`src/rtl/battleship_pkg.sv`:
```
// Shared Battleship types: board geometry, cell encoding and PC attacker state codes.
package battleship_pkg;

   localparam int DIM     = 5;
   localparam int N_CELLS = DIM * DIM;

   typedef enum logic [1:0] {
      CELL_WATER = 2'b00,
      CELL_SHIP  = 2'b01,
      CELL_MISS  = 2'b10,
      CELL_HIT   = 2'b11
   } cell_t;

   typedef enum logic [1:0] {
      PC_IDLE   = 2'd0,
      PC_SEARCH = 2'd1,
      PC_WRITE  = 2'd2,
      PC_DONE   = 2'd3
   } pc_atk_state_t;

endpackage

```
`src/rtl/pc_attacker_if.sv`:
```
// Board access and game-FSM signals of the PC attacker; slave is the attacker side.
interface pc_attacker_if;
   import battleship_pkg::*;

   logic       start;
   logic [2:0] ships_total;
   logic [2:0] rd_i;
   logic [2:0] rd_j;
   logic [1:0] rd_data;
   logic       wr_en;
   logic [2:0] wr_i;
   logic [2:0] wr_j;
   logic [1:0] wr_data;
   logic       busy;
   logic       done;
   logic       hit;
   logic [2:0] shot_i;
   logic [2:0] shot_j;
   logic [2:0] hit_count;
   logic       all_sunk;
   logic       no_target;

   modport slave (
      input  start, ships_total, rd_data,
      output rd_i, rd_j, wr_en, wr_i, wr_j, wr_data, busy, done, hit,
             shot_i, shot_j, hit_count, all_sunk, no_target
   );

   modport master (
      output start, ships_total, rd_data,
      input  rd_i, rd_j, wr_en, wr_i, wr_j, wr_data, busy, done, hit,
             shot_i, shot_j, hit_count, all_sunk, no_target
   );

endinterface

```
`src/rtl/lfsr5.sv`:
```
// 5-bit Fibonacci LFSR, x^5+x^3+1, period 31; seed must be non-zero.
module lfsr5 (
   input  logic       clk,
   input  logic       rst,
   input  logic       en,
   input  logic [4:0] seed,
   output logic [4:0] q
);

   always_ff @(posedge clk) begin
      if (!rst)
         q <= seed;
      else if (en)
         q <= {q[3:0], q[4] ^ q[2]};
   end

endmodule

```
`src/rtl/pc_attacker.sv`:
```
// PC opponent shot engine: picks a pseudo-random unshot player cell, marks it HIT/MISS.
//  state  | meaning
//  IDLE   | waiting for start
//  SEARCH | probing LFSR candidates until a shootable cell is found
//  WRITE  | one-cycle write of HIT/MISS to the player board
//  DONE   | one-cycle done pulse with the shot result
module pc_attacker
   import battleship_pkg::*;
#(
   parameter logic [4:0] SEED = 5'b00001
) (
   input  logic          clk,
   input  logic          rst,
   pc_attacker_if.slave  bus
);

   localparam logic [1:0] S_IDLE   = PC_IDLE;
   localparam logic [1:0] S_SEARCH = PC_SEARCH;
   localparam logic [1:0] S_WRITE  = PC_WRITE;
   localparam logic [1:0] S_DONE   = PC_DONE;
   localparam logic [4:0] CELLS    = 5'(N_CELLS);

   logic [1:0] state;
   logic [4:0] lfsr;
   logic [4:0] k;
   logic [5:0] cand_ij;
   logic       cand_ok;
   logic       take;
   logic [4:0] shots_fired;
   logic [2:0] hit_count;
   logic       is_ship;
   logic [2:0] shot_i;
   logic [2:0] shot_j;

   lfsr5 u_lfsr (
      .clk  (clk),
      .rst  (rst),
      .en   (state == S_SEARCH),
      .seed (SEED),
      .q    (lfsr)
   );

   assign k       = lfsr - 5'd1;
   assign cand_ok = (k < CELLS);

   // Octal literal holds {row, col}; out-of-range indices fall to (0,0) and are never taken.
   always_comb begin
      cand_ij = 6'o00;
      case (k)
         5'd0:  cand_ij = 6'o00;  5'd1:  cand_ij = 6'o01;  5'd2:  cand_ij = 6'o02;
         5'd3:  cand_ij = 6'o03;  5'd4:  cand_ij = 6'o04;  5'd5:  cand_ij = 6'o10;
         5'd6:  cand_ij = 6'o11;  5'd7:  cand_ij = 6'o12;  5'd8:  cand_ij = 6'o13;
         5'd9:  cand_ij = 6'o14;  5'd10: cand_ij = 6'o20;  5'd11: cand_ij = 6'o21;
         5'd12: cand_ij = 6'o22;  5'd13: cand_ij = 6'o23;  5'd14: cand_ij = 6'o24;
         5'd15: cand_ij = 6'o30;  5'd16: cand_ij = 6'o31;  5'd17: cand_ij = 6'o32;
         5'd18: cand_ij = 6'o33;  5'd19: cand_ij = 6'o34;  5'd20: cand_ij = 6'o40;
         5'd21: cand_ij = 6'o41;  5'd22: cand_ij = 6'o42;  5'd23: cand_ij = 6'o43;
         5'd24: cand_ij = 6'o44;
         default: cand_ij = 6'o00;
      endcase
   end

   assign take = (state == S_SEARCH) && cand_ok && !bus.rd_data[1];

   always_ff @(posedge clk) begin
      if (!rst) begin
         state       <= S_IDLE;
         shots_fired <= '0;
         hit_count   <= '0;
         is_ship     <= 1'b0;
         shot_i      <= '0;
         shot_j      <= '0;
      end else begin
         case (state)
            S_IDLE: begin
               if (bus.start) begin
                  if (shots_fired == CELLS) begin
                     is_ship <= 1'b0;
                     state   <= S_DONE;
                  end else begin
                     state <= S_SEARCH;
                  end
               end
            end
            S_SEARCH: begin
               if (take) begin
                  shot_i  <= cand_ij[5:3];
                  shot_j  <= cand_ij[2:0];
                  is_ship <= (bus.rd_data == CELL_SHIP);
                  state   <= S_WRITE;
               end
            end
            S_WRITE: begin
               shots_fired <= shots_fired + 5'd1;
               if (is_ship && hit_count != 3'd7)
                  hit_count <= hit_count + 3'd1;
               state <= S_DONE;
            end
            S_DONE:  state <= S_IDLE;
            default: state <= S_IDLE;
         endcase
      end
   end

   assign bus.rd_i      = (state == S_SEARCH) ? cand_ij[5:3] : 3'd0;
   assign bus.rd_j      = (state == S_SEARCH) ? cand_ij[2:0] : 3'd0;
   // Gate with rst so a reset landing in WRITE keeps the board untouched.
   assign bus.wr_en     = (state == S_WRITE) && rst;
   assign bus.wr_i      = shot_i;
   assign bus.wr_j      = shot_j;
   assign bus.wr_data   = is_ship ? CELL_HIT : CELL_MISS;
   assign bus.busy      = (state != S_IDLE);
   assign bus.done      = (state == S_DONE);
   assign bus.hit       = is_ship;
   assign bus.shot_i    = shot_i;
   assign bus.shot_j    = shot_j;
   assign bus.hit_count = hit_count;
   assign bus.all_sunk  = (hit_count == bus.ships_total) && (bus.ships_total != 3'd0);
   assign bus.no_target = (shots_fired == CELLS);

endmodule

```
`src/flat_wrapper.sv`:
```
// flat-port wrapper written by rule: the top's interface ports become plain ports
module pc_attacker_flat import battleship_pkg::*;
#(
   parameter logic [4:0] SEED = 5'b00001
)
  (clk, rst, bus_start, bus_ships_total, bus_rd_data, bus_rd_i, bus_rd_j, bus_wr_en, bus_wr_i, bus_wr_j, bus_wr_data, bus_busy, bus_done, bus_hit, bus_shot_i, bus_shot_j, bus_hit_count, bus_all_sunk, bus_no_target);
  pc_attacker_if bus_i ();
  input  logic clk;
  input  logic rst;
  input wire logic [$bits(bus_i.start)-1:0] bus_start;
  input wire logic [$bits(bus_i.ships_total)-1:0] bus_ships_total;
  input wire logic [$bits(bus_i.rd_data)-1:0] bus_rd_data;
  output wire logic [$bits(bus_i.rd_i)-1:0] bus_rd_i;
  output wire logic [$bits(bus_i.rd_j)-1:0] bus_rd_j;
  output wire logic [$bits(bus_i.wr_en)-1:0] bus_wr_en;
  output wire logic [$bits(bus_i.wr_i)-1:0] bus_wr_i;
  output wire logic [$bits(bus_i.wr_j)-1:0] bus_wr_j;
  output wire logic [$bits(bus_i.wr_data)-1:0] bus_wr_data;
  output wire logic [$bits(bus_i.busy)-1:0] bus_busy;
  output wire logic [$bits(bus_i.done)-1:0] bus_done;
  output wire logic [$bits(bus_i.hit)-1:0] bus_hit;
  output wire logic [$bits(bus_i.shot_i)-1:0] bus_shot_i;
  output wire logic [$bits(bus_i.shot_j)-1:0] bus_shot_j;
  output wire logic [$bits(bus_i.hit_count)-1:0] bus_hit_count;
  output wire logic [$bits(bus_i.all_sunk)-1:0] bus_all_sunk;
  output wire logic [$bits(bus_i.no_target)-1:0] bus_no_target;
  assign bus_i.start = bus_start;
  assign bus_i.ships_total = bus_ships_total;
  assign bus_i.rd_data = bus_rd_data;
  assign bus_rd_i = bus_i.rd_i;
  assign bus_rd_j = bus_i.rd_j;
  assign bus_wr_en = bus_i.wr_en;
  assign bus_wr_i = bus_i.wr_i;
  assign bus_wr_j = bus_i.wr_j;
  assign bus_wr_data = bus_i.wr_data;
  assign bus_busy = bus_i.busy;
  assign bus_done = bus_i.done;
  assign bus_hit = bus_i.hit;
  assign bus_shot_i = bus_i.shot_i;
  assign bus_shot_j = bus_i.shot_j;
  assign bus_hit_count = bus_i.hit_count;
  assign bus_all_sunk = bus_i.all_sunk;
  assign bus_no_target = bus_i.no_target;
  pc_attacker #(.SEED(SEED)) u_core (.clk(clk), .rst(rst), .bus(bus_i));
endmodule
```
`config.mk`:
```
export PLATFORM = ihp-sg13g2
export DESIGN_NAME = pc_attacker_flat
export DESIGN_NICKNAME = d
export VERILOG_FILES = /design/src/rtl/battleship_pkg.sv /design/src/rtl/pc_attacker_if.sv /design/src/rtl/lfsr5.sv /design/src/rtl/pc_attacker.sv /design/src/flat_wrapper.sv
export SDC_FILE = /design/constraint.sdc
export NUM_CORES = 1
export LEC_CHECK = 0
export BUFFER_PORTS_ARGS = -buffer_cell sg13g2_buf_2
export CAP_MARGIN = 30
export CORE_MARGIN = 20
export CORE_UTILIZATION = 55
export CTS_CLUSTER_SIZE = 8
export DETAILED_ROUTE_END_ITERATION = 7
export MAX_ROUTING_LAYER = Metal4
export PLACE_DENSITY = 0.89
export SLEW_MARGIN = 20
export SYNTH_ARGS = -nofsm -noshare
export SYNTH_HDL_FRONTEND = slang
export SYNTH_SLANG_ARGS = --single-unit
```
`constraint.sdc`:
```
create_clock -name clk -period 1.7 [get_ports clk]
set_clock_uncertainty 0.2 [all_clocks]
set_input_delay 0.255 -clock clk [delete_from_list [all_inputs] [get_ports clk]]
set_output_delay 0.255 -clock clk [all_outputs]
set_load 0.1 [all_outputs]
```
`ihp-sg13g2_excerpts/config.mk`:
```
# From ihp-sg13g2/config.mk (excerpt)
# A value set with ?= is a default, which the design's own settings replace.
export DONT_USE_CELLS += \
sg13g2_lgcp_1 \
sg13g2_sighold \
sg13g2_slgcp_1 \
sg13g2_dfrbp_2
export IO_PLACER_V ?= Metal2
export IO_PLACER_H ?= Metal3
export MIN_ROUTING_LAYER    ?= Metal2
export MAX_ROUTING_LAYER    ?= Metal5
```
`ihp-sg13g2_excerpts/tech.lef`:
```
# From ihp-sg13g2/lef/sg13g2_tech.lef (excerpt)
LAYER Metal2
  TYPE ROUTING ;
  DIRECTION VERTICAL ;
  PITCH 0.48 ;
  WIDTH 0.20 ;
END Metal2
LAYER Metal3
  TYPE ROUTING ;
  DIRECTION HORIZONTAL ;
  PITCH 0.42 ;
  WIDTH 0.20 ;
END Metal3
LAYER Metal4
  TYPE ROUTING ;
  DIRECTION VERTICAL ;
  PITCH 0.48 ;
  WIDTH 0.20 ;
END Metal4
LAYER Metal5
  TYPE ROUTING ;
  DIRECTION HORIZONTAL ;
  PITCH 0.42 ;
  WIDTH 0.20 ;
END Metal5
# From ihp-sg13g2/lef/sg13g2_stdcell.lef (excerpt)
SITE CoreSite
  CLASS CORE ;
  SIZE 0.48 BY 3.78 ;
END CoreSite
```
`ihp-sg13g2_excerpts/setRC.tcl`:
```
# From ihp-sg13g2/setRC.tcl (excerpt)
# Resistance in kohm and capacitance in pF, per um of wire. Final timing uses extracted values instead.
set_layer_rc -layer Metal2 -resistance 2.53519E-03 -capacitance 1.69121E-04
set_layer_rc -layer Metal3 -resistance 1.54329E-03 -capacitance 1.82832E-04
set_layer_rc -layer Metal4 -resistance 6.31424E-04 -capacitance 1.66454E-04
set_layer_rc -layer Metal5 -resistance 6.84051E-04 -capacitance 8.57431E-05
set_wire_rc -signal -resistance 2.07259E-03 -capacitance 1.73072E-04
set_wire_rc -clock -resistance 2.48603E-03 -capacitance 1.44812E-04
```
`ihp-sg13g2_excerpts/cells.lib`:
```
/* Parts of the Liberty data used for synthesis and timing (excerpt, values as in the source). It
   holds, for a selection of cell families, the type with the most instances after synthesis of the
   first run. It also covers part of the worst setup path after layout of the first run. Delay
   tables are given for some arcs of that path, cut to the rows and columns near its slews and
   loads. Other cells, attributes and tables are omitted. */
/* ihp-sg13g2/lib/sg13g2_stdcell_typ_1p20V_25C.lib */
library (sg13g2_stdcell_typ_1p20V_25C) {
  delay_model : table_lookup;
  capacitive_load_unit (1,pf);
  leakage_power_unit : "1pW";
  time_unit : "1ns";
  voltage_unit : "1V";
  nom_temperature : 25;
  nom_voltage : 1.2;
  operating_conditions (sg13g2_stdcell_typ_1p20V_25C) {
    process : 1;
    temperature : 25;
    voltage : 1.2;
  }
  lu_table_template (TIMING_DELAY_7x7ds1) {
    variable_1 : input_net_transition;
    variable_2 : total_output_net_capacitance;
  }
  cell (sg13g2_and2_1) {
    area : 9.072;
    cell_leakage_power : 137.61;
    pin (X) {
      direction : "output";
      function : "(A*B)";
    }
    pin (A) {
      direction : "input";
      capacitance : 0.00254256;
    }
    pin (B) {
      direction : "input";
      capacitance : 0.00253612;
    }
  }
  cell (sg13g2_buf_1) {
    area : 7.2576;
    cell_leakage_power : 110.317;
    pin (X) {
      direction : "output";
      function : "A";
    }
    pin (A) {
      direction : "input";
      capacitance : 0.00226339;
    }
  }
  cell (sg13g2_buf_2) {
    area : 9.072;
    pin (X) {
      direction : "output";
      function : "A";
      timing () {
        related_pin : "A";
        timing_sense : positive_unate;
        timing_type : combinational;
        cell_rise (TIMING_DELAY_7x7ds1) {
          index_1 ("0.0966, 0.174, 0.3294");
          index_2 ("0.001, 0.0468");
          values ( \
            "0.0935084, 0.164723", \
            "0.117733, 0.190429", \
            "0.152792, 0.229717" \
          );
        }
      }
    }
    pin (A) {
      direction : "input";
      capacitance : 0.00261926;
    }
  }
  cell (sg13g2_dfrbpq_1) {
    area : 48.9888;
    cell_leakage_power : 510.516;
    pin (Q) {
      direction : "output";
      function : "IQ";
    }
    pin (CLK) {
      direction : "input";
      capacitance : 0.00276968;
    }
    pin (D) {
      direction : "input";
      capacitance : 0.00141962;
    }
    pin (RESET_B) {
      direction : "input";
      capacitance : 0.00508666;
    }
    ff (IQ,IQN) {
      clear : "RESET_B'";
      clocked_on : "CLK";
      next_state : "D";
    }
  }
  cell (sg13g2_dfrbpq_2) {
    area : 50.8032;
    pin (Q) {
      direction : "output";
      function : "IQ";
      timing () {
        related_pin : "CLK";
        timing_sense : non_unate;
        timing_type : rising_edge;
        cell_rise (TIMING_DELAY_7x7ds1) {
          index_1 ("0.0186, 0.0966, 0.174");
          index_2 ("0.001, 0.0468, 0.078");
          values ( \
            "0.167479, 0.239245, 0.282804", \
            "0.205028, 0.276785, 0.320311", \
            "0.230715, 0.302456, 0.345941" \
          );
        }
      }
    }
    pin (CLK) {
      direction : "input";
      capacitance : 0.00277906;
    }
    pin (D) {
      direction : "input";
      capacitance : 0.00142328;
    }
    pin (RESET_B) {
      direction : "input";
      capacitance : 0.00513072;
    }
    ff (IQ,IQN) {
      clear : "RESET_B'";
      clocked_on : "CLK";
      next_state : "D";
    }
  }
  cell (sg13g2_inv_1) {
    area : 5.4432;
    pin (Y) {
      direction : "output";
      function : "!(A)";
      timing () {
        related_pin : "A";
        timing_sense : negative_unate;
        timing_type : combinational;
        cell_fall (TIMING_DELAY_7x7ds1) {
          index_1 ("0.0186, 0.0966");
          index_2 ("0.001, 0.0234, 0.039, 0.0648");
          values ( \
            "0.0198838, 0.0721482, 0.106608, 0.163526", \
            "0.0396842, 0.11785, 0.155482, 0.21366" \
          );
        }
      }
    }
    pin (A) {
      direction : "input";
      capacitance : 0.00286745;
    }
  }
  cell (sg13g2_nor2_2) {
    area : 10.8864;
    pin (Y) {
      direction : "output";
      function : "!(A+B)";
      timing () {
        related_pin : "B";
        timing_sense : negative_unate;
        timing_type : combinational;
        cell_fall (TIMING_DELAY_7x7ds1) {
          index_1 ("0.0186, 0.0966");
          index_2 ("0.001, 0.0234");
          values ( \
            "0.0197571, 0.0476104", \
            "0.0386333, 0.0870498" \
          );
        }
      }
    }
    pin (A) {
      direction : "input";
      capacitance : 0.00580332;
    }
    pin (B) {
      direction : "input";
      capacitance : 0.00560432;
    }
  }
  cell (sg13g2_o21ai_1) {
    area : 9.072;
    cell_leakage_power : 126.64;
    pin (Y) {
      direction : "output";
      function : "!((A1+A2)*B1)";
    }
    pin (A1) {
      direction : "input";
      capacitance : 0.00337155;
    }
    pin (A2) {
      direction : "input";
      capacitance : 0.0033406;
    }
    pin (B1) {
      direction : "input";
      capacitance : 0.00320963;
    }
  }
}
```
# After elaboration in Yosys (flattened, before gate mapping)
# Memory sizes are Yosys's and may differ from the RTL's.
# Index checks and enable logic that the tools add are counted.
[totals] register_bits=22 latch_bits=0 mem_bits_rw=0 mem_bits_ro=192 inputBits=8 output_inout_bits=29 wordCells=48 mem_count=1
[op_classes] addsub=3 mul=0 div_mod_pow=0 n_lt_le_gt_ge=1 n_eq_ne=10 n_shift=0 mux=11 bitwise=1 n_reduce_logical=14
[memory_table] memory="(name not given)" words=32 width=6 read_ports=1 rd_clocked_by_memory_dff=0 wr=0 line="pc_attacker.sv:49" text="case (k)"
[op_table] op="case mux 2 bit (4 select lines)" count=1
[op_table] op="2-to-1 mux 2 bit" count=3
[op_table] op="2-to-1 mux 3 bit" count=2
[op_table] op="AND reduction 2 bit" count=3
[op_table] op="adder 5 x 1 -> 5 bit, second input constant" count=1
[op_table] op="== test 5 bit, second input constant" count=1
[op_table] op="logical AND 1 bit" count=5
[op_table] op="< comparator 5 bit, second input constant" count=1
[op_table] op="subtractor 5 x 1 -> 5 bit, second input constant" count=1
[op_table] op="== test 2 x 1 -> 1 bit, second input constant" count=2
[op_table] op="== test 2 bit, second input constant" count=2
[op_table] op="2-to-1 mux 1 bit" count=4
[op_table] op="!= test 2 bit, second input constant" count=2
[op_table] op="AND reduction 4 bit" count=1
[op_table] op="nonzero test 2 bit" count=2
[op_table] op="adder 3 x 1 -> 3 bit, second input constant" count=1
[op_table] op="== test 3 bit" count=1
[op_table] op="!= test 3 bit, second input constant" count=1
[op_table] op="nonzero test 3 bit" count=1
[op_table] op="zero test 2 bit" count=1
[op_table] op="!= test 2 x 1 -> 1 bit, second input constant" count=1
[op_table] op="case mux 1 bit (2 select lines)" count=1
[op_table] op="zero test 1 bit" count=1
[op_table] op="XOR 1 bit" count=1

# Depth between registers and ports, before layout
# Gate-level depths: netlist of the first run.
[logic_depth] word_depth=6 depth_mapped=7 depth_no_buf=5

# By module
# Synthesis of the first run repeated with hierarchy kept, for this count alone.
[hier_totals] hier_cells=188 area_unflattened_um2=2697.9
[by_module_without_submodules] module="pc_attacker" instances=1 cells_per_inst=160 area_each_um2=2222.5 seq_area_each_um2=832.8
[by_module_without_submodules] module="lfsr5" instances=1 cells_per_inst=28 area_each_um2=475.4 seq_area_each_um2=244.9

# Worst setup path before layout of the first run
# No wires, ideal clock.
[synth_timing] kind="flip-flop to output port" startpoint="reg u_core.hit_count[1] (netlist: u_core.bus.hit_count[1])" endpoint="out bus_all_sunk" t_arrival_ps=1683 slack_ps=-438 path_stages_with_launch=5 n_path_buf=0 path_cell_list="dfrbpq_1 nor2_1 nor3_1 a21oi_1 nor3_1"
[synth_between] elab_chain_len=2
[synth_rtl] item="start, declared" line="pc_attacker.sv:30" text="logic [2:0] hit_count;"
[synth_rtl] item="start signal, assigned" line="pc_attacker.sv:96" text="hit_count <= hit_count + 3'd1;"
[synth_rtl] item="== test 3 bit" line="pc_attacker.sv:118" text="assign bus.all_sunk = (hit_count == bus.ships_total) && (bus.ships_total != 3'd0);"
[synth_rtl] item="logical AND 1 bit" line="pc_attacker.sv:118"
[synth_rtl] item="end, declared" line="flat_wrapper.sv:25" text="output wire logic [$bits(bus_i.all_sunk)-1:0] bus_all_sunk;"
# No other way between the ends.

# Worst setup path in the final report of the first run
[layout_timing] startpoint="reg u_core.u_lfsr.q[2]" endpoint="out bus_rd_j[0]"
[layout_between] elab_chain_len=3
[layout_rtl] item="start, declared" line="lfsr5.sv:7" text="output logic [4:0] q"
[layout_rtl] item="start signal, assigned" line="lfsr5.sv:14" text="q <= {q[3:0], q[4] ^ q[2]};"
[layout_rtl] item="subtractor 5 x 1 -> 5 bit" line="pc_attacker.sv:43" text="assign k = lfsr - 5'd1;"
[layout_rtl] item="memory (32 x 6 bit)"
[layout_rtl] item="2-to-1 mux 3 bit" line="pc_attacker.sv:106" text="assign bus.rd_j = (state == S_SEARCH) ? cand_ij[2:0] : 3'd0;"
[layout_rtl] item="end, declared" line="flat_wrapper.sv:14" text="output wire logic [$bits(bus_i.rd_j)-1:0] bus_rd_j;"
# No other way between the ends.

# Use of the excerpt's cells after synthesis of the first run
[synth_cell_usage] cell="dfrbpq_1" count=22 total_area_um2=1077.8
[synth_cell_usage] cell="and2_1" count=21 total_area_um2=190.5
[synth_cell_usage] cell="o21ai_1" count=17 total_area_um2=154.2
[synth_cell_usage] cell="buf_1" count=16 total_area_um2=116.1
[synth_cell_usage] cell="inv_1" count=8 total_area_um2=43.5
[synth_cell_usage] cell="types not in the excerpt (23)" count=96 total_area_um2=1019.5
[synth_cell_usage] cell="total" count=180 total_area_um2=2601.7

# Slew, load and delay along the final worst setup path of the first run
# Loads are pin plus wire capacitance. Wire resistance can move a delay away from a plain table lookup.
[layout_path_start] kind="flip-flop to output port" launch_clock_arrival_ns=0.2154
[layout_path_arcs] cell="dfrbpq_2" pins="CLK to Q" edges="rise to rise" wire_delay_in_ns=0.0000 input_transition_ns=0.0795 load_cap_pF=0.0290 arc_delay_ns=0.2405
[layout_path_arcs] cell="inv_1" pins="A to Y" edges="rise to fall" wire_delay_in_ns=0.0003 input_transition_ns=0.0700 load_cap_pF=0.0356 arc_delay_ns=0.1306
[layout_path_arcs] cell="xnor2_1" pins="A to Y" edges="fall to fall" wire_delay_in_ns=0.0002 input_transition_ns=0.1179 load_cap_pF=0.0051 arc_delay_ns=0.1308
[layout_path_arcs] cell="a221oi_1" pins="B2 to Y" edges="fall to rise" wire_delay_in_ns=0.0000 input_transition_ns=0.0605 load_cap_pF=0.0086 arc_delay_ns=0.1910
[layout_path_arcs] cell="buf_2" pins="A to X" edges="rise to rise" wire_delay_in_ns=0.0001 input_transition_ns=0.1715 load_cap_pF=0.0152 arc_delay_ns=0.1393
[layout_path_arcs] cell="nor2_2" pins="B to Y" edges="rise to fall" wire_delay_in_ns=0.0003 input_transition_ns=0.0465 load_cap_pF=0.0090 arc_delay_ns=0.0390
[layout_path_arcs] cell="buf_8" pins="A to X" edges="fall to fall" wire_delay_in_ns=0.0000 input_transition_ns=0.0568 load_cap_pF=0.1027 arc_delay_ns=0.1159
[layout_path_end] t_arrival_ns=1.2057 required_time_ns=1.2450 slack_ns=0.0393

==> metrics.txt, run 1 <==
number of placement rows 17; Mean Syn Cell Area 14.5 µm²; Syn Std Cell Area 0.00260 mm²; vias per std cell 5.44; area post-placement 0.00304 mm²; Die W 109 µm; max-fanout violation count 0; actual slew at the worst max-slew pin 0.267 ns; GPL Wtd Cong 0.705; FILL cells between 200 and 250; Lkg Pwr 0.0917 µW; height of the chip 109 µm; Yosys warnings 1; total track usage slightly below 8%; CTS tree done; power density over the cells ~370 mW/mm²; Vias 1332; synthesized instance count 180; post-route design area ~0.0032 mm²; drt drc 0; IO Port Bufs 35; H-tree Lvls 2; nets 253; post-synth cell types 28; clk root buf buf_2; clock tree buffer depth 2; largest net degree at the start of global routing 9; required time worst endpoint 1.24 ns; hold crit path type in -> reg; Setup CP Type reg -> out; GR Overflow Total 0; final antenna-violating net count 0; DRT Wirelength between 4 and 5 mm; hpwl dp between 3 and 4 mm; DR WL/cell 19.4 µm; Max transition margin 89.4%; Comb power frac 22.0%; Area growth syn-to-layout 23.0%; final setup vio count 0; Arr. time, crit path 1.21 ns; DR pass1 iterations 4; endpoint class of the critical path primary output; starting density of the core 59.4%; f_max 602 MHz; Reg power frac 62.9%; vias in the first global route 1271; initial antenna violation count 0; Tap Count 0; clk slew on worst S/H paths ~0.08 ns; fin crit share 97.7%; Yosys reg bits 22; P_int 863 µW; IO Count 37; ant diodes 0; clk sinks 22; Num CTS Buffers 5; fraction of layout cells with a size suffix above 1 24.5%; Critical Path Start Type flop; Max IR drop VDD 2840 µV; peak fanout along the critical path 7; NetSw 317 µW; post-synthesis sequential area ratio 41.4%; Sw Ratio 26.8%; Core ar. around 0.0044 mm²; Slew Viols, Final 0; Max Cap Viol 0; Clock Latency Late Sink 0.22 ns; Pwr Total 1180 µW; clock network fraction of total power between 10% and 20%; first-pass GRT wire length 7.43 mm; final core occ 73.1%; die area 0.0118 mm²; RSZ-0062 raised after global routing true; crit path time final about 1.7 ns; Iter 0 DRT Violations 118; final hold violations 0; status finished clean
[per-layer routing]
layer	GRT usage [%]	vias up	routed length [µm]
Metal5	-	-	0
Metal4	0	0	125
Metal3	9.08	32	2150
Metal2	13.7	581	2470
Metal1	-	719	-
[cells by family (layout without fill, tap and decap cells)]
family / after synthesis / after routing / synth area share [%]
other cells: 1 / 23 / 0.279
simple gates: 82 / 82 / 28.5
xor+xnor: 9 / 9 / 5.02
flops: 22 / 22 / 41.4
compound gates: 37 / 37 / 13.9
mux: 3 / 3 / 2.09
buf+inv: 26 / 69 / 8.79
[power by group through the flow]
stage | combinational (µW) | sequential, µW | clock (µW)
global placement | 250 | 754 | 0
finish | 260 | 742 | 178
CTS | 253 | 740 | 183
floorplan | 179 | 782 | 0
detailed placement | 252 | 754 | 0
global route | 279 | 743 | 205
[sequential cells by signal, indices dropped and copies added, names as in the netlist]
name,count
u_core.shots_fired,5
u_core.u_lfsr.q,5
u_core.bus.hit_count,3
u_core.bus.shot_i,3
u_core.bus.shot_j,3
u_core.state,2
u_core.bus.hit,1
[area by class of cell]
type | count | area, µm² | area share, %
clock inverters | 2 | 10.9 | 0.340
multi-input cells | 131 | 1330 | 41.5
flip-flops and latches | 22 | 1090 | 33.9
tie cells | 23 | 167 | 5.22
repair buffers | 54 | 521 | 16.3
inverters | 8 | 43.5 | 1.36
clock buffers | 5 | 45.4 | 1.42
[timing repair]
| item | in CTS | in global routing |
|---|---|---|
| gates resized for setup | 4 | 17 |
| hold buffers | 0 | 0 |
| endpoints found under the setup margin | 3 | 6 |
| pin swaps | 0 | 1 |
| setup buffers | 0 | 1 |
[synth_stat cells]
cell type  number  share of area (%)
buf_16          1                1.7
xnor2_1         5                2.8
nor3_1          4                1.4
a21oi_1        12                4.2
nand2_1        14                3.9
o21ai_1        17                5.9
dfrbpq_1       22                 41
a22oi_1         4                1.7
nor3_2          1               0.63
mux2_1          3                2.1
and2_1         21                7.3
a21o_1          1               0.49
a221oi_1        3                1.7
nand3_1         5                1.7
nand4_1         3                1.3
or4_1           1               0.56
nor2b_1        10                3.5
xor2_1          4                2.2
nand2b_1        1               0.35
tiehi           1               0.28
nor2b_2         2               0.98
or2_1           4                1.4
inv_1           8                1.7
and3_1          2               0.98
nor2_1         12                3.3
buf_1          16                4.5
buf_8           1               0.91
and4_1          2                1.1
[worst paths after layout]
| check | startpoint | to | slack [ns] | cells past startpoint |
|---|---|---|---|---|
| max | u_core.u_lfsr.q[2] | bus_rd_j[0] | 0.04 | 6 |
| min | rst | u_core.bus.hit_count[0] | 0.02 | 2 |
| max reg2reg | u_core.u_lfsr.q[1] | u_core.bus.shot_i[1] | 0.25 | 7 |
| min reg2reg | u_core.bus.shot_i[0] | u_core.bus.shot_i[0] | 0.16 | 2 |
[worst max-delay path, stage by stage (launching register included)]
cell,delay [ns]
dfrbpq_2,0.24
inv_1,0.13
xnor2_1,0.13
a221oi_1,0.19
buf_2,0.14
nor2_2,0.04
buf_8,0.12
[cells in the final DEF, fill, tap and decap left out, types with 7 or more instances in the layout]
| cell type | count |
|---|---|
| inv_1 | 10 |
| buf_2 | 37 |
| tiehi | 23 |
| o21ai_1 | 17 |
| nand2_1 | 12 |
| buf_1 | 16 |
| and2_1 | 21 |
| dfrbpq_1 | 18 |
| nor2_1 | 7 |
| a21oi_1 | 12 |
| nor2b_1 | 8 |
[per-stage QoR]
| stage | setup WS (ns) | TNS [ns] | cells | hold WS, ns |
|---|---|---|---|---|
| finish | 0.0393 | 0 | 245 | 0.0220 |
| detailed placement | 0.225 | 0 | 237 | 0.136 |
| global route | -0.0754 | -0.0754 | 245 | 0.00148 |
| CTS | 0.0149 | 0 | 244 | 0.0161 |
| global placement | 0.243 | 0 | 237 | 0.136 |
| floorplan | -0.0141 | -0.0141 | 202 | 0.132 |
Note: power is estimated with default switching activity, not from simulation.
==> inputs of run 2 (changes only) <==
REMOVE_ABC_BUFFERS = 1   (was not set)
==> run 2 against run 1 <==
  * Cell count grew 2.4%
  * Sequential power about the same
  * Via count rose by 5.6%
  * Setup slack worse by 0.034 ns
  * Clock power hardly changed
  * Sequential share of layout area decreased by 0.55 points
  * Clock-buffer cell count unchanged
  * Utilization is 1.2 points higher
  * Register-to-register slack is essentially flat
  * Flip-flop and latch count unchanged
  * Final area rose by 1.6%
==> metrics.txt, run 2 (synthesis results as in run 1) <==
status finished clean; DRT Wirelength 5.32 mm; peak fanout along the critical path 8; max-fanout violation count 0; FILL cells between 200 and 250; Area growth syn-to-layout 25.0%; hold crit path type in -> reg; P_int approximately 870 µW; Hold-fix buffers, CTS 0; Max transition margin 89.4%; crit path time final 1.70 ns; Post-Place Setup Slack 0.181 ns; clk root buf buf_2; reg2reg end u_core.bus.shot_j[0]; Arr. time, crit path 1.24 ns; Slew Viols, Final 0; nets 259; fraction of layout cells with a size suffix above 1 23.5%; Non-Filler Instances 251; Reg2Reg Setup Slack 0.25 ns; ant diodes 0; Hold Crit Endpoint u_core.state[0]; first-pass GRT wire length approximately 8 mm; IO Port Bufs 35; Setup CP Type reg -> out; Hold Crit Start bus_start; DR pass1 iterations 4; Vias 1407; Core ar. about 0.0044 mm²; vias per std cell 5.61; clk slew on worst S/H paths about 0.06 ns; height of the chip around 110 µm; FF-to-FF Start u_core.u_lfsr.q[3]; final hold violations 0; Clock Latency Late Sink 0.20 ns; final antenna-violating net count 0; Tap Count 0; worst reg-to-reg path cell count 7; vias in the first global route 1356; drt drc 0; worst setup margin about 0.005 ns; endpoint class of the critical path primary output; Num CTS Buffers 5; final setup vio count 0; GPL Wtd Cong approximately 0.69; NetSw 320 µW; Lkg Pwr about 0.087 µW; number of placement rows 17; hold depth 3; IO Count 37; clk sinks 22; clock network fraction of total power 14.9%; biggest regs u_core.shots_fired (5), u_core.u_lfsr.q (5); Max Cap Viol 0; required time worst endpoint 1.24 ns; Reg power frac 62.6%; power density over the cells around 360 mW/mm²; Comb power frac 22.5%; Max IR drop VDD 3520 µV; f_max 590 MHz; clock tree buffer depth 2; H-tree Lvls 2; total track usage approximately 8.2%; GR Overflow Total 0; Sw Ratio about 27%; CTS tree done; largest net degree at the start of global routing 9; DR WL/cell between 20 and 25 µm; hpwl dp 3.93 mm; most common cell after layout, fill and taps aside buf_2; Iter 0 DRT Violations between 100 and 150; die area 0.0118 mm²; fin crit share between 90% and 100%; most frequent cells in the layout buf_2, tiehi, and2_1; Critical Path Start Type flop; starting density of the core 59.4%; Placed Cells ~240; Die W ~110 µm; actual slew at the worst max-slew pin 0.266 ns; initial antenna violation count 0
run 2: cell count changes in the layout (fill, tap and decap cells not counted), sizes merged:
cell / previous run / this run
buf: 59 / 65
run 2: per-layer routing:
layer	vias to the layer above	global-route usage [%]	routed length [µm]
Metal5	-	-	0
Metal4	0	0	269
Metal3	60	9.68	2220
Metal2	616	14.3	2830
Metal1	731	-	-
run 2: layout make-up:
type / instances / area (µm²) / area share (%)
clock buffers: 5 / 45.4 / 1.39
clock inverters: 2 / 10.9 / 0.335
inverters: 8 / 45.4 / 1.39
multi-input cells: 131 / 1310 / 40.2
flip-flops and latches: 22 / 1090 / 33.4
tie cells: 23 / 167 / 5.13
repair buffers: 60 / 593 / 18.2
run 2: power groups by stage:
stage | Sequential, µW | Clock, µW | Combinational, µW
finish | 744 | 177 | 267
global route | 744 | 203 | 286
CTS | 741 | 179 | 251
detailed placement | 755 | 0 | 249
global placement | 755 | 0 | 247
floorplan | 824 | 0 | 116
run 2: what timing repair did:
action	4_1_cts	5_1_grt
gates resized for setup	7	19
setup buffers	0	8
hold endpoints to repair	0	0
cloned	0	0
endpoints found under the setup margin	5	6
pin swaps	0	3
run 2: worst max-delay path by stage:
stage | to | slack, ns | start | cells past startpoint
floorplan | bus_all_sunk | -0.44 | u_core.bus.hit_count[1] | 4
global placement | bus_rd_i[0] | 0.17 | u_core.u_lfsr.q[4] | 7
detailed placement | bus_rd_j[0] | 0.18 | u_core.u_lfsr.q[2] | 5
CTS | bus_rd_j[1] | 0.009 | u_core.u_lfsr.q[3] | 6
global route | bus_rd_j[0] | -0.08 | u_core.u_lfsr.q[1] | 7
finish | bus_rd_i[0] | 0.005 | u_core.u_lfsr.q[4] | 7
run 2: worst max-delay path: stages (launching register included):
cell,delay [ns]
dfrbpq_1,0.23
buf_2,0.15
nor2b_2,0.17
a22oi_1,0.11
nor2_1,0.07
nor2_1,0.07
nor2_1,0.10
buf_8,0.14
run 2: through the flow:
| stage | hold WS, ns | cell area (µm²) | TNS [ns] | power (µW) | utilization (%) |
|---|---|---|---|---|---|
| 6_report | 0.0818 | 3250 | 0 | 1190 | 74.3 |
| 5_1_grt | 0.0843 | 3250 | -0.177 | 1230 | 74.3 |
| 4_1_cts | 0.0805 | 3100 | 0 | 1170 | 70.8 |
| 3_5_place_dp | 0.136 | 3020 | 0 | 1000 | 68.9 |
| 3_3_place_gp | 0.133 | 3020 | 0 | 1000 | 68.9 |
| 2_1_floorplan | 0.119 | 2580 | -0.551 | 940 | - |
==> inputs of run 3 (changes only) <==
BUFFER_PORTS_ARGS = not set   (was -buffer_cell sg13g2_buf_2)
CORE_UTILIZATION = 60   (was 55)
DONT_BUFFER_PORTS = 1   (was not set)
PLACE_DENSITY = 0.85   (was 0.89)
==> run 3 against run 2 <==
  * The run now ends with setup timing unresolved
  * Non-clock buffer count shrank 10
  * Critical path depth is the same
  * Clock-buffer cell count is the same
  * Routed wire length grew 17%
  * Via count grew 5.0%
  * Largest power group unchanged
==> metrics.txt, run 3 (synthesis results as in run 1) <==
Max Cap Viol 0; largest net degree at the start of global routing 22; failing checks setup timing; worst reg-to-reg path cell count 8; clk sinks 22; required time worst endpoint between 1 and 1.5 ns; most frequent cells in the layout buf_1, tiehi, and2_1; hpwl dp approximately 4 mm; Slew Viols, Final 0; initial antenna violation count 0; Hold Crit Start rst; Vias 1478; Reg2Reg Setup Slack 0.13 ns; Post-Place Setup Slack 0.145 ns; crit path time final 1.71 ns; Max IR drop VDD between 4000 and 5000 µV; worst setup margin -0.0124 ns; IO Port Bufs 0; biggest regs u_core.shots_fired (5), u_core.u_lfsr.q (5); final antenna-violating net count 0; vias per std cell ~6; power density over the cells between 300 and 400 mW/mm²; CTS tree done; Num CTS Buffers 5; starting density of the core 65.9%; area post-placement 0.00285 mm²; final setup vio count 1; multi-input logic area 0.00131 mm²; Iter 0 DRT Violations 155; clk slew on worst S/H paths 0.09 ns; status finished with violations; peak fanout along the critical path 8; DR WL/cell 25.8 µm; Tap Count 0; fraction of layout cells with a size suffix above 1 16.2%; FILL cells around 140; fin crit share 101%; die area approximately 0.011 mm²; GR Overflow Total 0; ant diodes 0; H-tree Lvls 2; DRT Wirelength 6.23 mm; total track usage 9.62%; reg2reg end u_core.bus.shot_j[0]; IO Count 37; height of the chip 106 µm; Arr. time, crit path between 1 and 1.5 ns; Core ar. 0.00395 mm²; Max transition margin between 80 and 90%; endpoint class of the critical path primary output; Setup CP Type reg -> out; WL Metal4 719 µm; final core occ roughly four fifths; wl on Metal2 about 3.2 mm; clock tree buffer depth 2; FF-to-FF Start u_core.u_lfsr.q[1]; Critical Path Start Type flop; final hold violations 0; number of placement rows 16; Seq. cell area 0.00109 mm²; Die W 106 µm; Metal3 wire length ~2.3 mm; Lkg Pwr 0.0720 µW; max-fanout violation count 0; actual slew at the worst max-slew pin 0.440 ns; vias in the first global route between 1000 and 1500; hold crit path type in -> reg; Area growth syn-to-layout 23.6%; Hold Crit Endpoint u_core.bus.hit; post-route design area 0.00322 mm²; clk root buf buf_2; nets approximately 250; Clock Latency Late Sink 0.22 ns; RSZ-0062 raised after global routing true; GPL Wtd Cong 0.652; hold depth 3; DR pass1 iterations 5; most common cell after layout, fill and taps aside buf_1; first-pass GRT wire length 8.34 mm; f_max 584 MHz; drt drc 0
==> run 3: worst max path at each step <==
| stage | slack (ns) | depth (start not counted) | end | from |
|---|---|---|---|---|
| after CTS | 0.003 | 5 | bus_rd_j[2] | u_core.u_lfsr.q[1] |
| after global routing | -0.1 | 7 | bus_rd_j[0] | u_core.u_lfsr.q[3] |
| after global placement | 0.23 | 5 | bus_rd_j[2] | u_core.u_lfsr.q[1] |
| after floorplan | -0.44 | 4 | bus_all_sunk | u_core.bus.hit_count[1] |
| final | -0.01 | 7 | bus_rd_j[0] | u_core.u_lfsr.q[2] |
| after detailed placement | 0.14 | 5 | bus_rd_j[2] | u_core.u_lfsr.q[1] |
==> run 3: area by class of cell <==
type	instances	area share, %
tie cells	23	5.19
inverters	8	1.35
repair buffers	50	17.3
clock buffers	5	1.41
multi-input cells	131	40.6
flip-flops and latches	22	33.8
clock inverters	2	0.339
==> run 3: metal layers <==
| layer | vias up | part of all wire (%) | GRT usage [%] |
|---|---|---|---|
| Metal1 | 708 | - | - |
| Metal2 | 650 | 52 | 19.1 |
| Metal3 | 120 | 37 | 9.52 |
| Metal4 | 0 | 12 | 0.266 |
| Metal5 | - | 0 | - |
==> run 3: repair_timing <==
item / in CTS / in global routing
setup buffers: 0 / 15
setup endpoints to repair: 6 / 6
gates resized for setup: 7 / 18
endpoints found under the hold margin: 21 / 0
hold buffers: 2 / 0
pin swaps: 1 / 3
==> run 3: through the flow <==
stage | setup TNS [ns] | std cells | total power, µW | hold WS (ns)
floorplan | -0.551 | 184 | 940 | 0.119
global placement | 0 | 214 | 979 | 0.113
detailed placement | 0 | 214 | 986 | 0.122
CTS | 0 | 223 | 1170 | 0.0161
global route | -0.277 | 241 | 1240 | 0.00405
finish | -0.0124 | 241 | 1200 | 0.0163
==> run 3: worst max-delay path: stages, from the launching register on <==
cell and delay, ns:
dfrbpq_2 0.24, buf_1 0.09, nor2_1 0.10, nand2_1 0.12, a21oi_1 0.12, a221oi_1 0.08, nor2_1 0.14, buf_8 0.15
==> run 3: power breakdown <==
part | switching, µW | internal [µW] | total, µW
logic | 193 | 77.4 | 271
clock network | 127 | 62.8 | 190
registers | 18.8 | 725 | 744
total | 339 | 865 | 1200
